--- config.mk ---
export PLATFORM = asap7
export DESIGN_NAME = sram_tp_rd_stream
export DESIGN_NICKNAME = d
export VERILOG_FILES = /design/src/rtl/sram_tp_rd_stream_pkg.sv /design/src/rtl/sram_rd_stream_buf.sv /design/src/rtl/sram_tp_rd_stream.sv
export SDC_FILE = /design/constraint.sdc
export NUM_CORES = 1
export LEC_CHECK = 0
export BUFFER_PORTS_ARGS = -buffer_cell BUFx4_ASAP7_75t_R
export CAP_MARGIN = 20
export CORE_MARGIN = 1.5
export CORE_UTILIZATION = 40
export CORNER = TC
export CTS_BUF_LIST = BUFx4_ASAP7_75t_R
export DETAILED_ROUTE_END_ITERATION = 6
export PLACE_DENSITY = 0.7
export REMOVE_ABC_BUFFERS = 1
export SYNTH_ARGS = -nofsm -noshare
export SYNTH_HDL_FRONTEND = slang
export SYNTH_SLANG_ARGS = --single-unit
--- constraint.sdc ---
# times in ps, capacitances in fF
create_clock -name clk -period 470 [get_ports clk]
set_input_delay 70.5 -clock clk [delete_from_list [all_inputs] [get_ports clk]]
set_output_delay 70.5 -clock clk [all_outputs]
set_load 0.5 [all_outputs]
--- src/rtl/sram_tp_rd_stream_pkg.sv ---
// Shared types and helpers for the two-port SRAM read streamer.
// Optional abort/flush feature is enabled with `define SRAM_RD_STREAM_ABORT_EN.
package sram_tp_rd_stream_pkg;

  localparam int BUF_DEPTH = 3;

  typedef enum logic [1:0] {
    SRAM_RD_STREAM_IDLE  = 2'd0,
    SRAM_RD_STREAM_READ  = 2'd1,
    SRAM_RD_STREAM_DRAIN = 2'd2
  } state_e;

  // Control register: FSM state plus the read issued last cycle (data due now).
  typedef struct packed {
    state_e state;
    logic   infl;
    logic   infl_lst;
  } ctl_t;

  function automatic int func_log2(input int n);
    int r;
    r = 0;
    while ((1 << r) < n) r++;
    return r;
  endfunction

  function automatic logic [1:0] ptr_inc(input logic [1:0] p);
    return (p == 2'(BUF_DEPTH - 1)) ? 2'd0 : p + 2'd1;
  endfunction

endpackage

--- src/rtl/sram_rd_stream_buf.sv ---
// 3-entry {lst, data} FIFO between the SRAM read port and the output stream.
// With SRAM_RD_STREAM_ABORT_EN a clr input empties it in one edge.
module sram_rd_stream_buf
  import sram_tp_rd_stream_pkg::*;
#(
  parameter int DATA_WD = 32
) (
  input  logic             clk,
  input  logic             rst_n,
`ifdef SRAM_RD_STREAM_ABORT_EN
  input  logic             clr,
`endif
  input  logic             push,
  input  logic [DATA_WD:0] push_dat,
  input  logic             pop,
  output logic [1:0]       occ,
  output logic [DATA_WD:0] head
);

  logic [DATA_WD:0] mem [BUF_DEPTH];
  logic [1:0]       wr_ptr;
  logic [1:0]       rd_ptr;

  always_ff @(posedge clk) begin
    if (!rst_n) begin
      for (int i = 0; i < BUF_DEPTH; i++) mem[i] <= '0;
      wr_ptr <= '0;
      rd_ptr <= '0;
      occ    <= '0;
    end
`ifdef SRAM_RD_STREAM_ABORT_EN
    else if (clr) begin
      wr_ptr <= '0;
      rd_ptr <= '0;
      occ    <= '0;
    end
`endif
    else begin
      if (push) begin
        mem[wr_ptr] <= push_dat;
        wr_ptr      <= ptr_inc(wr_ptr);
      end
      if (pop) rd_ptr <= ptr_inc(rd_ptr);
      case ({push, pop})
        2'b10:   occ <= occ + 2'd1;
        2'b01:   occ <= occ - 2'd1;
        default: occ <= occ;
      endcase
    end
  end

  assign head = mem[rd_ptr];

endmodule

--- src/rtl/sram_tp_rd_stream.sv ---
// Burst read initiator for a two-port SRAM with a credit-limited 3-entry output buffer.
// Define SRAM_RD_STREAM_ABORT_EN to add abort_i (flush + done pulse next cycle).
module sram_tp_rd_stream
  import sram_tp_rd_stream_pkg::*;
#(
  parameter  int SIZE    = 256,
  parameter  int DATA_WD = 32,
  localparam int SIZE_WD = func_log2(SIZE),
  localparam int LEN_WD  = SIZE_WD + 1
) (
  input  logic               clk,
  input  logic               rst_n,
`ifdef SRAM_RD_STREAM_ABORT_EN
  input  logic               abort_i,
`endif
  input  logic               cmd_val_i,
  output logic               cmd_rdy_o,
  input  logic [SIZE_WD-1:0] cmd_adr_i,
  input  logic [LEN_WD-1:0]  cmd_len_i,
  output logic               sram_rd_val_o,
  output logic [SIZE_WD-1:0] sram_rd_adr_o,
  input  logic [DATA_WD-1:0] sram_rd_dat_i,
  output logic               dat_val_o,
  input  logic               dat_rdy_i,
  output logic [DATA_WD-1:0] dat_dat_o,
  output logic               dat_lst_o,
  output logic               done_o,
  output logic               busy_o
);

  // Handshake rule for both the command and data streams: a transfer happens
  // on a rising edge where valid and ready are both high; valid never drops
  // and its payload never changes until that transfer.

  ctl_t               ctl_q;
  state_e             state_nxt;
  logic [SIZE_WD-1:0] rd_adr;
  logic [LEN_WD-1:0]  rem;
  logic [1:0]         occ;
  logic [DATA_WD:0]   head;
  logic               hs_cmd;
  logic               credit_ok;
  logic               last_rd;
  logic               rd_en;
  logic               pop;
  logic               done_c;
  logic               abort_act;

  assign cmd_rdy_o = (ctl_q.state == SRAM_RD_STREAM_IDLE);
  assign busy_o    = (ctl_q.state != SRAM_RD_STREAM_IDLE);
  assign hs_cmd    = cmd_val_i & cmd_rdy_o;

  // A read is only issued when the buffer has room for it plus any data in flight.
  assign credit_ok = ({1'b0, occ} + {2'b00, ctl_q.infl}) < 3'd3;
  assign last_rd   = (rem == LEN_WD'(1));
  assign rd_en     = (ctl_q.state == SRAM_RD_STREAM_READ) & (rem != '0) & credit_ok & ~abort_act;
  assign pop       = dat_val_o & dat_rdy_i;

  assign sram_rd_val_o = rd_en;
  assign sram_rd_adr_o = rd_adr;
  assign dat_val_o     = (occ != 2'd0);
  assign dat_lst_o     = head[DATA_WD];
  assign dat_dat_o     = head[DATA_WD-1:0];

  always_comb begin
    state_nxt = ctl_q.state;
    done_c    = 1'b0;
    case (ctl_q.state)
      SRAM_RD_STREAM_IDLE: begin
        if (hs_cmd) state_nxt = (cmd_len_i == '0) ? SRAM_RD_STREAM_DRAIN : SRAM_RD_STREAM_READ;
      end
      SRAM_RD_STREAM_READ: begin
        if (rd_en && last_rd) state_nxt = SRAM_RD_STREAM_DRAIN;
      end
      SRAM_RD_STREAM_DRAIN: begin
        // Empty with nothing in flight only happens for a zero-length burst.
        if ((occ == 2'd0) && !ctl_q.infl) begin
          done_c    = 1'b1;
          state_nxt = SRAM_RD_STREAM_IDLE;
        end else if (pop && dat_lst_o) begin
          done_c    = 1'b1;
          state_nxt = SRAM_RD_STREAM_IDLE;
        end
      end
      default: state_nxt = SRAM_RD_STREAM_IDLE;
    endcase
    if (abort_act) begin
      state_nxt = SRAM_RD_STREAM_IDLE;
      done_c    = 1'b0;
    end
  end

  always_ff @(posedge clk) begin
    if (!rst_n) begin
      ctl_q  <= '{SRAM_RD_STREAM_IDLE, 1'b0, 1'b0};
      rd_adr <= '0;
      rem    <= '0;
    end else begin
      ctl_q.state    <= state_nxt;
      ctl_q.infl     <= rd_en;
      ctl_q.infl_lst <= rd_en & last_rd;
      if (hs_cmd) begin
        rd_adr <= cmd_adr_i;
        rem    <= cmd_len_i;
      end else if (rd_en) begin
        rd_adr <= rd_adr + SIZE_WD'(1);
        rem    <= rem - LEN_WD'(1);
      end
    end
  end

`ifdef SRAM_RD_STREAM_ABORT_EN
  logic done_q;

  assign abort_act = abort_i & (ctl_q.state != SRAM_RD_STREAM_IDLE);

  always_ff @(posedge clk) begin
    if (!rst_n) done_q <= 1'b0;
    else        done_q <= abort_act;
  end

  assign done_o = done_c | done_q;
`else
  assign abort_act = 1'b0;
  assign done_o    = done_c;
`endif

  sram_rd_stream_buf #(
    .DATA_WD (DATA_WD)
  ) u_buf (
    .clk      (clk),
    .rst_n    (rst_n),
`ifdef SRAM_RD_STREAM_ABORT_EN
    .clr      (abort_act),
`endif
    .push     (ctl_q.infl),
    .push_dat ({ctl_q.infl_lst, sram_rd_dat_i}),
    .pop      (pop),
    .occ      (occ),
    .head     (head)
  );

endmodule

After elaboration in Yosys (flattened, before gate mapping)
Memory sizes are Yosys's and may differ from the RTL's. A register that Yosys moved wholly into a read port is not among the register bits.
Cells that the tools add are included.
Widths: inputs -> output; s select.

operators by class
  shifts and indexed selects = 0
  div/mod/pow operators = 0
  multipliers = 0
  reductions and logical operators = 14
  multiplexer cells = 25
  eq/ne operators = 10
  add/subtract/negate cells = 7
  order comparisons = 1
  bitwise operators = 5

operator list
  cell                 number
  $mux 33              1
  $reduce_or 33->1     1
  $mux 2               10
  $mux 9               2
  $mux 8               2
  $eq 9x1->1 const B   1
  $logic_not 9->1      1
  $reduce_bool 9->1    1
  $sub 9x1->9 const B  1
  $add 8x1->8 const B  1
  $eq 2x2->1 const B   4
  $mux 1               8
  $reduce_bool 2->1    4
  $add 2x1->2 const B  3
  $pmux 2 s3           1
  $and 1x1->1          5
  $eq 2x1->1 const B   2
  $logic_not 2->1      2
  $ne 2x1->1 const B   2
  $pmux 2 s2           1
  $add 2x1->3          1
  $logic_and 1x1->1    3
  $lt 3x2->1 const B   1
  $ne 3x3->1 const B   1
  3 further kinds      3

word-level totals
  memories kept = 1
  bits in read-only memories = 0
  register bits after elaboration = 27
  memory bits (writable) = 99
  latch bits = 0
  bits of input ports = 53

memories
  name       depth  bits a word  rd ports  clocked after memory_dff  write ports  RTL line                  text
  u_buf.mem  3      33           1         1                         3            sram_rd_stream_buf.sv:20  logic [DATA_WD:0] mem [BUF_DEPTH];

Longest topological paths before layout
Gate-level depths: netlist of the first run.

  depth in word-level cells = 6
  gate-level depth with buffers = 8
  depth with buffers taken out = 5

Cells and area by module
From an unflattened synthesis of the first run, not the netlist that was laid out.

unflattened totals
  cell total of the unflattened synthesis = 901
  area, all modules = 113.797 sq um

by module, submodules not included
  module              instances  area each (sq um)  cells each
  sram_rd_stream_buf  1          93.283             726
  sram_tp_rd_stream   1          20.514             175

Least setup slack after synthesis of the first run
OpenSTA, ideal clock, no wires.

  path type = flip-flop to output port
  from = register (tool-made name)
  to = output dat_dat_o[28]
  stages on the path, launching flop included = 7
  path slack = 186.3 ps
  required time = 399.5 ps
  arrival = 213.2 ps
  cell sequence = DFFHQNx1 > BUFx2 > BUFx2 > BUFx2 > NAND2x1 > OA211x2 > AO21x1

RTL lines
  item           RTL line                 text
  end, declared  sram_tp_rd_stream.sv:25  output logic [DATA_WD-1:0] dat_dat_o,

==> results of run 1 <==
==> sequential cells by signal, summed over array words and instances, names as in the netlist, named ones only <==
register	flops
u_buf.mem	132
sram_rd_adr_o	8
u_buf.wr_ptr	2
ctl_q	4
u_buf.occ	2
rem	9
u_buf.rd_ptr	2
==> critical path, delay by kind of cell, from the launching register on <==
kind            cells  cell delay, ps
compound gates      2              87
flops               1              88
buf+inv             2              65
==> layout make-up <==
cell class / instances / area [um^2] / area share
multi-input combinational: 579 / 53.9 / 0.423
sequential: 161 / 47.0 / 0.369
timing repair buffer: 115 / 11.8 / 0.0926
inverter: 157 / 6.91 / 0.0543
tap: 122 / 3.56 / 0.0280
clock inverter: 15 / 2.39 / 0.0188
clock buffer: 17 / 1.74 / 0.0136
==> per-layer routing <==
layer	part of all wire	track usage	up-vias
M3	0.45	0.135	423
M6	0	0	0
M4	0.11	0.0276	47
M7	0	0	-
M5	0.023	0.0137	0
M2	0.41	0.176	4411
M1	-	-	3334
==> cells in the mapped netlist (all sizes together) <==
cell,number
OA211,35
DFFHQN,161
OR4,5
NAND3,2
AND3,118
AO221,2
AND2,41
XNOR2,3
NOR2,41
AO32,13
BUF,69
OR3,15
INV,157
AOI21,4
OR2,12
AO21,201
OA21,23
AND4,9
OR5,1
AND5,1
OAI21,7
AOI211,2
NAND2,44
==> worst max path at each step <==
stage / depth (start not counted) / start / to / slack (ps)
detailed placement: 6 / rst_n / u_buf.mem[1][27] / 132
floorplan: 4 / register / done_o / -230
CTS: 4 / register / dat_dat_o[10] / 59
global route: 4 / register / dat_dat_o[10] / 27
finish: 4 / register / dat_dat_o[3] / 42
global placement: 6 / rst_n / u_buf.mem[1][28] / 136
==> power breakdown <==
part	internal, mW	leakage, nW	switching [mW]
clock	0.0850	3.95	0.167
sequential	0.433	35.5	0.0168
combinational	0.0901	92.7	0.0857
total	0.609	132	0.270
==> stage by stage <==
step	area, um^2	setup WS [ps]
final	127	42.1
after global routing	127	26.7
after CTS	127	59.3
after detailed placement	123	132
after global placement	123	136
after floorplan	108	-230
==> cell families after synthesis <==
| kind of cell | count (synthesis) | share of synthesized area |
|---|---|---|
| AOI/OAI and AO/OA | 287 | 0.243 |
| DFF | 161 | 0.415 |
| and+or+nand+nor | 289 | 0.229 |
| xor gates and xnor gates | 3 | 0.00438 |
| buffers and inverters | 226 | 0.109 |
==> cells in the final DEF, fill, tap and decap left out, types with 3 or more instances in the layout <==
master,n
BUFx3,12
BUFx6f,5
DFFHQNx1,160
OAI21x1,7
AND4x1,8
AND2x2,38
OR3x1,15
OR4x1,5
AO21x1,200
AOI21x1,4
NOR2x1,41
AND3x1,117
OA21x2,23
NAND2x1,44
INVx6,3
OR2x2,12
BUFx4,115
AND2x4,3
INVx2,5
OA211x2,35
INVx1,154
AO32x1,13
==> reports/metrics.cfg, run 1 <==
[run_status]
status=completed

[setup_path]
r2r-start=ctl_q[1]
r2r_slack_ps=150
critPathMaxStageDelay_ps=88
cp.arrival_ps=357
path_cells=BUFx6f -> OA211x2 -> AO21x1 -> BUFx4
cp_data_required_time_ps=400
cp_slowest_cell=DFFHQNx3
end_kind=primary output
startpoint_type=register
r2r-end=u_buf.mem[1][31]
cp_max_fo=67
reg2reg_depth=6
crit_type=reg -> out

[place]
gp_congestion=0.527
dp_hpwl_um=1560
port_buffers=98
placed_cells=1134

[global_routing]
grt_pass1_vias=7535
grt_pass1_wl_um=3700
globalRouteOverflowTotal=0
grt_max_degree=104
grt_usage=0.0720

[finish]
area_delta_synth_final_pct=12.4
fin_nets=1084
antennaDiodeCount=0
fillers=1468
drive_above_1_share=0.256
fin_cells=1166
final_util=0.460

[detailed_routing]
first_iter_violations=179
dr.pass1.iters=4
m2_length_um=959
drc=0
route.m4.wl_um=255
vias=8215
wirelength_um=2310
wl_m3_um=1040
drt-wirelength-per-cell_um=1.98
ant_nets=0
drt-vias-per-instance=7.05

[clocking]
htreeDepth=4
ctsResizeCount=0
clk_pin_slew_ps=31
cts_setup_buffers=0
clockBufferDepth=2
cts_root_buf=BUFx4
cts_sinks=161
hold_buffers=0
clk_latency_ps=77
numCtsBuffers=17
cts_tree=done

[power]
p_leak_nw=132
power_density_mw_per_mm2=6900
vdd_ir_drop_max_uv=1720
power_mw=0.878

[timing]
fmax_mhz=2340
maxSlewHeadroom=0.508
finalHoldViolCount=0
setup_viol=0
grt_setup_unrepaired=false
period_share=0.910
slew_violations=0
whs_ps=19.2
final.setup.tns_ps=0
worst-slew-pin-transition_ps=157
clock_skew_ps=5.48
period_needed_ps=428

[min_path]
min-delay-start=sram_rd_dat_i[0]
hold_end=u_buf.mem[0][0]
hp-class=in -> reg
hold_path_depth=2

[logic_synthesis]
yosysWarnings=1
avgSynthCellArea_um2=0.117
ys_ff_latch=161
yosysTopAreaCell=DFFHQNx1
ys_types=31
synthTopCellsByArea=DFFHQNx1, AO21x1, AND3x1
synth_area_um2=113
synth_top_area_frac=0.415
ys_seq_area_frac=0.415
syn_inst=966

[floorplan]
die_h_um=19.8
core_area_um2=277
row_count=61
die_w_um=19.8
io_pins=99
dieArea_um2=393
start_util=0.409

[run]
drv_cap=0

No activity file was read; power rests on OpenSTA's default activity.
==> run 2, diff against run 1 <==
clock period = 467 ps   (was 470 ps; I/O delays follow)
==> run 2 against run 1 <==
Effect of this change:
- sequential cell count is the same
- power grew 3.2%
- final cell count is essentially flat
- largest cell class unchanged
==> reports/metrics.cfg, run 2 (synthesis gave the netlist of run 1 again) <==
[clocking]
clk_latency_ps=79
htreeDepth=4
cts_sinks=161
hold_buffers=0
ctsResizeCount=0
numCtsBuffers=17
cts_root_buf=BUFx4
cts_tree=done
clockBufferDepth=2
clk_pin_slew_ps=34
cts_setup_buffers=0

[timing]
grt_setup_unrepaired=false
worst-slew-pin-transition_ps=178
finalHoldViolCount=0
maxSlewHeadroom=0.444
period_needed_ps=433
clock_skew_ps=5.85
fmax_mhz=2310
period_share=0.928
slew_violations=0
setup_viol=0

[detailed_routing]
first_iter_violations=325
vias=8305
dr.pass1.iters=4
drt-vias-per-instance=7.12
drc=0
wirelength_um=2340
ant_nets=0
drt-wirelength-per-cell_um=2.00

[setup_path]
cp_data_required_time_ps=397
cp.arrival_ps=363
crit_end=dat_dat_o[6]
r2r-end=u_buf.mem[1][13]
cp_max_fo=39
crit_type=reg -> out
reg2reg_depth=6
r2r-start=ctl_q[1]
path_cells=BUFx6f -> OA211x2 -> AO21x1 -> BUFx4
critPathMaxStageDelay_ps=123
startpoint_type=register
end_kind=primary output
cp_num_buf_inv=2
cp_slowest_cell=DFFHQNx3
r2r_slack_ps=148
path_depth=4
critical-path-top-delay-family=flip-flops

[power]
vdd_ir_drop_max_uv=2050
pwr-share-seq=0.500
swShare=0.317
p_switching_mw=0.288
power_mw=0.907
power_frac_clock=0.305
combPwrFrac=0.195
power_density_mw_per_mm2=7070
intPower_mw=0.619
p_leak_nw=134

[global_routing]
grt_max_degree=123
grt_use_m4=0.0300
grt_pass1_wl_um=3770
globalRouteOverflowTotal=0
grtUsagem3=0.134
grt_use_m2=0.179
grt_usage=0.0732
grt_pass1_vias=7497
grt_busiest_layer=M2

[place]
port_buffers=98
place_area_um2=123
placed_cells=1135
dp_hpwl_um=1560
gp_congestion=0.531

[finish]
final_cell_mix=AO21x1, DFFHQNx1, INVx1
area_delta_synth_final_pct=13.3
final_util=0.463
fin_cells=1167
layout_commonest_cell=AO21x1
fin_area_um2=128
drive_above_1_share=0.256
largest_reg_flops=132
fin_nets=1085
antennaDiodeCount=0
top_register=u_buf.mem

[min_path]
hp-class=in -> reg
hold_path_depth=2

[run]
drv_cap=0

[floorplan]
die_w_um=19.8
io_pins=99
dieArea_um2=393
core_area_um2=277
die_h_um=19.8
start_util=0.409
row_count=61

[run_status]
status=completed

[run 2: cell types whose count changed in the layout (fill, tap and decap cells not counted), sizes merged]
cell,delta
BUF,+1
CKINVDC,+2
INV,-2
[run 2: layer usage]
layer  wire length, um  vias to the layer above
M3                1040                      490
M4                 265                       56
M2                 972                     4422
M7                   0                        -
M1                   -                     3337
M6                   0                        0
M5                  63                        0
[run 2: area by class of cell]
class | count | area, um^2
Multi-Input combinational cell | 579 | 53.9
Inverter | 157 | 6.91
Clock inverter | 15 | 3.12
Fill cell | 1394 | 148
Tap cell | 122 | 3.56
Timing Repair Buffer | 116 | 12.0
Sequential cell | 161 | 47.0
Clock buffer | 17 | 1.74
[run 2: worst min path at each step]
stage	from	slack, ps	endpoint
floorplan	u_buf.mem[0][32]	61	u_buf.mem[0][32]
global placement	u_buf.mem[0][32]	63	u_buf.mem[0][32]
detailed placement	u_buf.mem[0][32]	65	u_buf.mem[0][32]
CTS	sram_rd_dat_i[28]	13	u_buf.mem[2][28]
global route	sram_rd_dat_i[28]	9	u_buf.mem[2][28]
finish	sram_rd_dat_i[28]	15	u_buf.mem[2][28]
[run 2: power by group through the flow]
stage | Clock, mW | Combinational, mW | Sequential [mW]
after floorplan | 0 | 0.114 | 0.474
after global placement | 0 | 0.177 | 0.472
after detailed placement | 0 | 0.177 | 0.472
after CTS | 0.278 | 0.178 | 0.454
after global routing | 0.291 | 0.187 | 0.455
final | 0.276 | 0.177 | 0.454
[run 2: per-stage QoR]
step	setup slack (ps)	hold slack (ps)	TNS, ps
finish	33.7	14.6	0
global route	16.4	8.80	0
CTS	33.2	13.0	0
detailed placement	125	64.6	0
global placement	125	63.3	0
floorplan	-232	61.3	-6410
==> run 3, diff against run 2 <==
RECOVER_POWER = 50   (was default)
SLEW_MARGIN = 10   (was default)
SYNTH_HIERARCHICAL = 1   (was default)
SYNTH_MINIMUM_KEEP_SIZE = 0   (was default)
==> run 3 against run 2 <==
Effect of this change:
- setup slack worse by 3.3 ps
- core utilization down 1.0 points
- sequential cell count unchanged
- maximum frequency down 0.75%
- sequential share of layout area up 0.088 points
- non-clock buffer count down 3
- synthesized area up 0.58%
- cell area down 0.24%
- hold slack better by 4.4 ps
- synthesized cell count down 6.7%
==> reports/metrics.cfg, run 3 <==
[logic_synthesis]
synthFlopType=DFFHQNx1
synth_area_um2=114
ys_seq_area_frac=0.413
ys_types=31
synth_top_area_frac=0.413
synth_common_cells=DFFHQNx1, NAND2x1, OA211x2
yosysMostFrequentCell=DFFHQNx1
yosysWarnings=33
synth_comb_area_leader=compound AO/OA/AOI/OAI gates
yosys.area_share.xor_xnor=0.00282
yosysTopAreaCell=DFFHQNx1
synthTopCellsByArea=DFFHQNx1, OA211x2, NAND2x1
avgSynthCellArea_um2=0.126
synthArstFlopShare=0
synth-compound-area-share=0.275
synth-simple-area-share=0.217
ys_ff_latch=161
syn_inst=901
synth_fa_ha_area_frac=0

[detailed_routing]
drt-vias-per-instance=7.15
first_iter_violations=225
ant_nets=0
dr.pass1.iters=4
vias=7884
wirelength_um=2250
drt-wirelength-per-cell_um=2.04
drc=0

[setup_path]
cp.arrival_ps=367
cp_num_buf_inv=2
crit_type=reg -> out
path_cells=BUFx24 -> OA211x2 -> AO21x1 -> BUFx4
cp_data_required_time_ps=397
startpoint_type=register
cp_max_fo=106
cp_slowest_cell=DFFHQNx3
critical-path-top-delay-family=flip-flops
end_kind=primary output
critPathMaxStageDelay_ps=103

[power]
p_leak_nw=127
vdd_ir_drop_max_uv=2480
power_density_mw_per_mm2=7660

[finish]
largest_reg_flops=132
antennaDiodeCount=0
drive_above_1_share=0.374
fin_area_um2=128
layout_commonest_cell=DFFHQNx1
final_cell_mix=DFFHQNx1, NAND2x1, OA211x2
top_register=u_buf/mem
fin_nets=1018
fin_cells=1102
area_delta_synth_final_pct=12.4

[floorplan]
row_count=62
start_util=0.403
die_h_um=19.9
io_pins=99
dieArea_um2=395
core_area_um2=282
die_w_um=19.9

[timing]
maxSlewHeadroom=0.436
finalHoldViolCount=0
fmax_mhz=2290
period_share=0.935
setup_viol=0
grt_setup_unrepaired=false
worst-slew-pin-transition_ps=181
slew_violations=0
whs_ps=19.0
clock_skew_ps=7.24
period_needed_ps=437

[place]
placed_cells=1069
dp_hpwl_um=1380
gp_congestion=0.520
place_area_um2=123
port_buffers=98

[run]
drv_cap=0

[clocking]
clk_latency_ps=78
htreeDepth=4
cts_tree=done
clockBufferDepth=2
cts_root_buf=BUFx4
ctsResizeCount=0
clk_pin_slew_ps=31
cts_sinks=161
numCtsBuffers=17

[global_routing]
grt_usage=0.0695
grt_pass1_wl_um=3590
grt_pass1_vias=7112
globalRouteOverflowTotal=0
grt_max_degree=107

[run_status]
status=completed

[min_path]
hp-class=in -> reg

==> run 3: cell count changes after synthesis, sizes merged, moves of 2 or more <==
cell / before / now
OR2: 12 / 10
OR4: 5 / 9
AND2: 41 / 44
OR3: 15 / 10
OA211: 35 / 137
AND3: 118 / 16
NAND2: 44 / 138
INV: 157 / 98
AO32: 13 / 9
AO21: 201 / 107
AO221: 2 / 0
==> run 3: cell families after synthesis <==
group | after synthesis
DFF | 161
AOI/OAI and AO/OA | 294
and+or+nand+nor | 278
buffers and inverters | 166
xor gates and xnor gates | 2
==> run 3: routing by layer <==
layer / global-route usage / wire, um / up-vias
M7: 0 / 0 / -
M6: 0 / 0 / 0
M5: 0.0176 / 55 / 2
M4: 0.0231 / 207 / 53
M3: 0.123 / 985 / 365
M2: 0.177 / 996 / 4267
M1: - / - / 3197
==> run 3: power by group <==
part / leakage [nW] / switching (mW) / internal [mW]
clock: 4.31 / 0.178 / 0.0920
combinational: 86.6 / 0.116 / 0.123
sequential: 35.6 / 0.0227 / 0.449
total: 127 / 0.316 / 0.664
==> run 3: final timing paths <==
path | from | cells after the start | slack, ps | endpoint
setup / recovery | register | 4 | 30 | dat_dat_o[5]
hold / removal | cmd_len_i[6] | 3 | 19 | rem[6]
setup reg to reg | ctl_q[1] | 6 | 147 | u_buf/mem[1][9]
hold reg to reg | u_buf/occ[1] | 2 | 63 | u_buf/occ[1]
==> run 3: timing repair <==
| item | 4_1_cts | 5_1_grt |
|---|---|---|
| hold buffers | 0 | 0 |
| setup buffers | 0 | 1 |
| endpoints found under the setup margin | 0 | 8 |
==> run 3: cell type report <==
class / instances / area, um^2
clock inverter: 14 / 3.11
sequential: 161 / 47.0
inverter: 98 / 4.30
tap: 124 / 3.62
clock buffer: 18 / 1.84
fill: 1418 / 154
timing repair buffer: 113 / 11.7
multi-input combinational: 574 / 56.4
==> run 3: tightest hold or removal path, stage by stage <==
cell and delay (ps):
BUFx4 23, OAI21x1 12, AOI21x1 9
==> run 3: per-stage QoR <==
stage	total power, mW	TNS [ps]	worst slack, ps	util
finish	0.980	0	30.4	0.453
global route	1.01	0	14.6	0.453
CTS	0.986	0	12.6	0.454
detailed placement	0.730	0	102	0.436
global placement	0.729	0	99.0	0.436
floorplan	0.656	-6525	-260	-
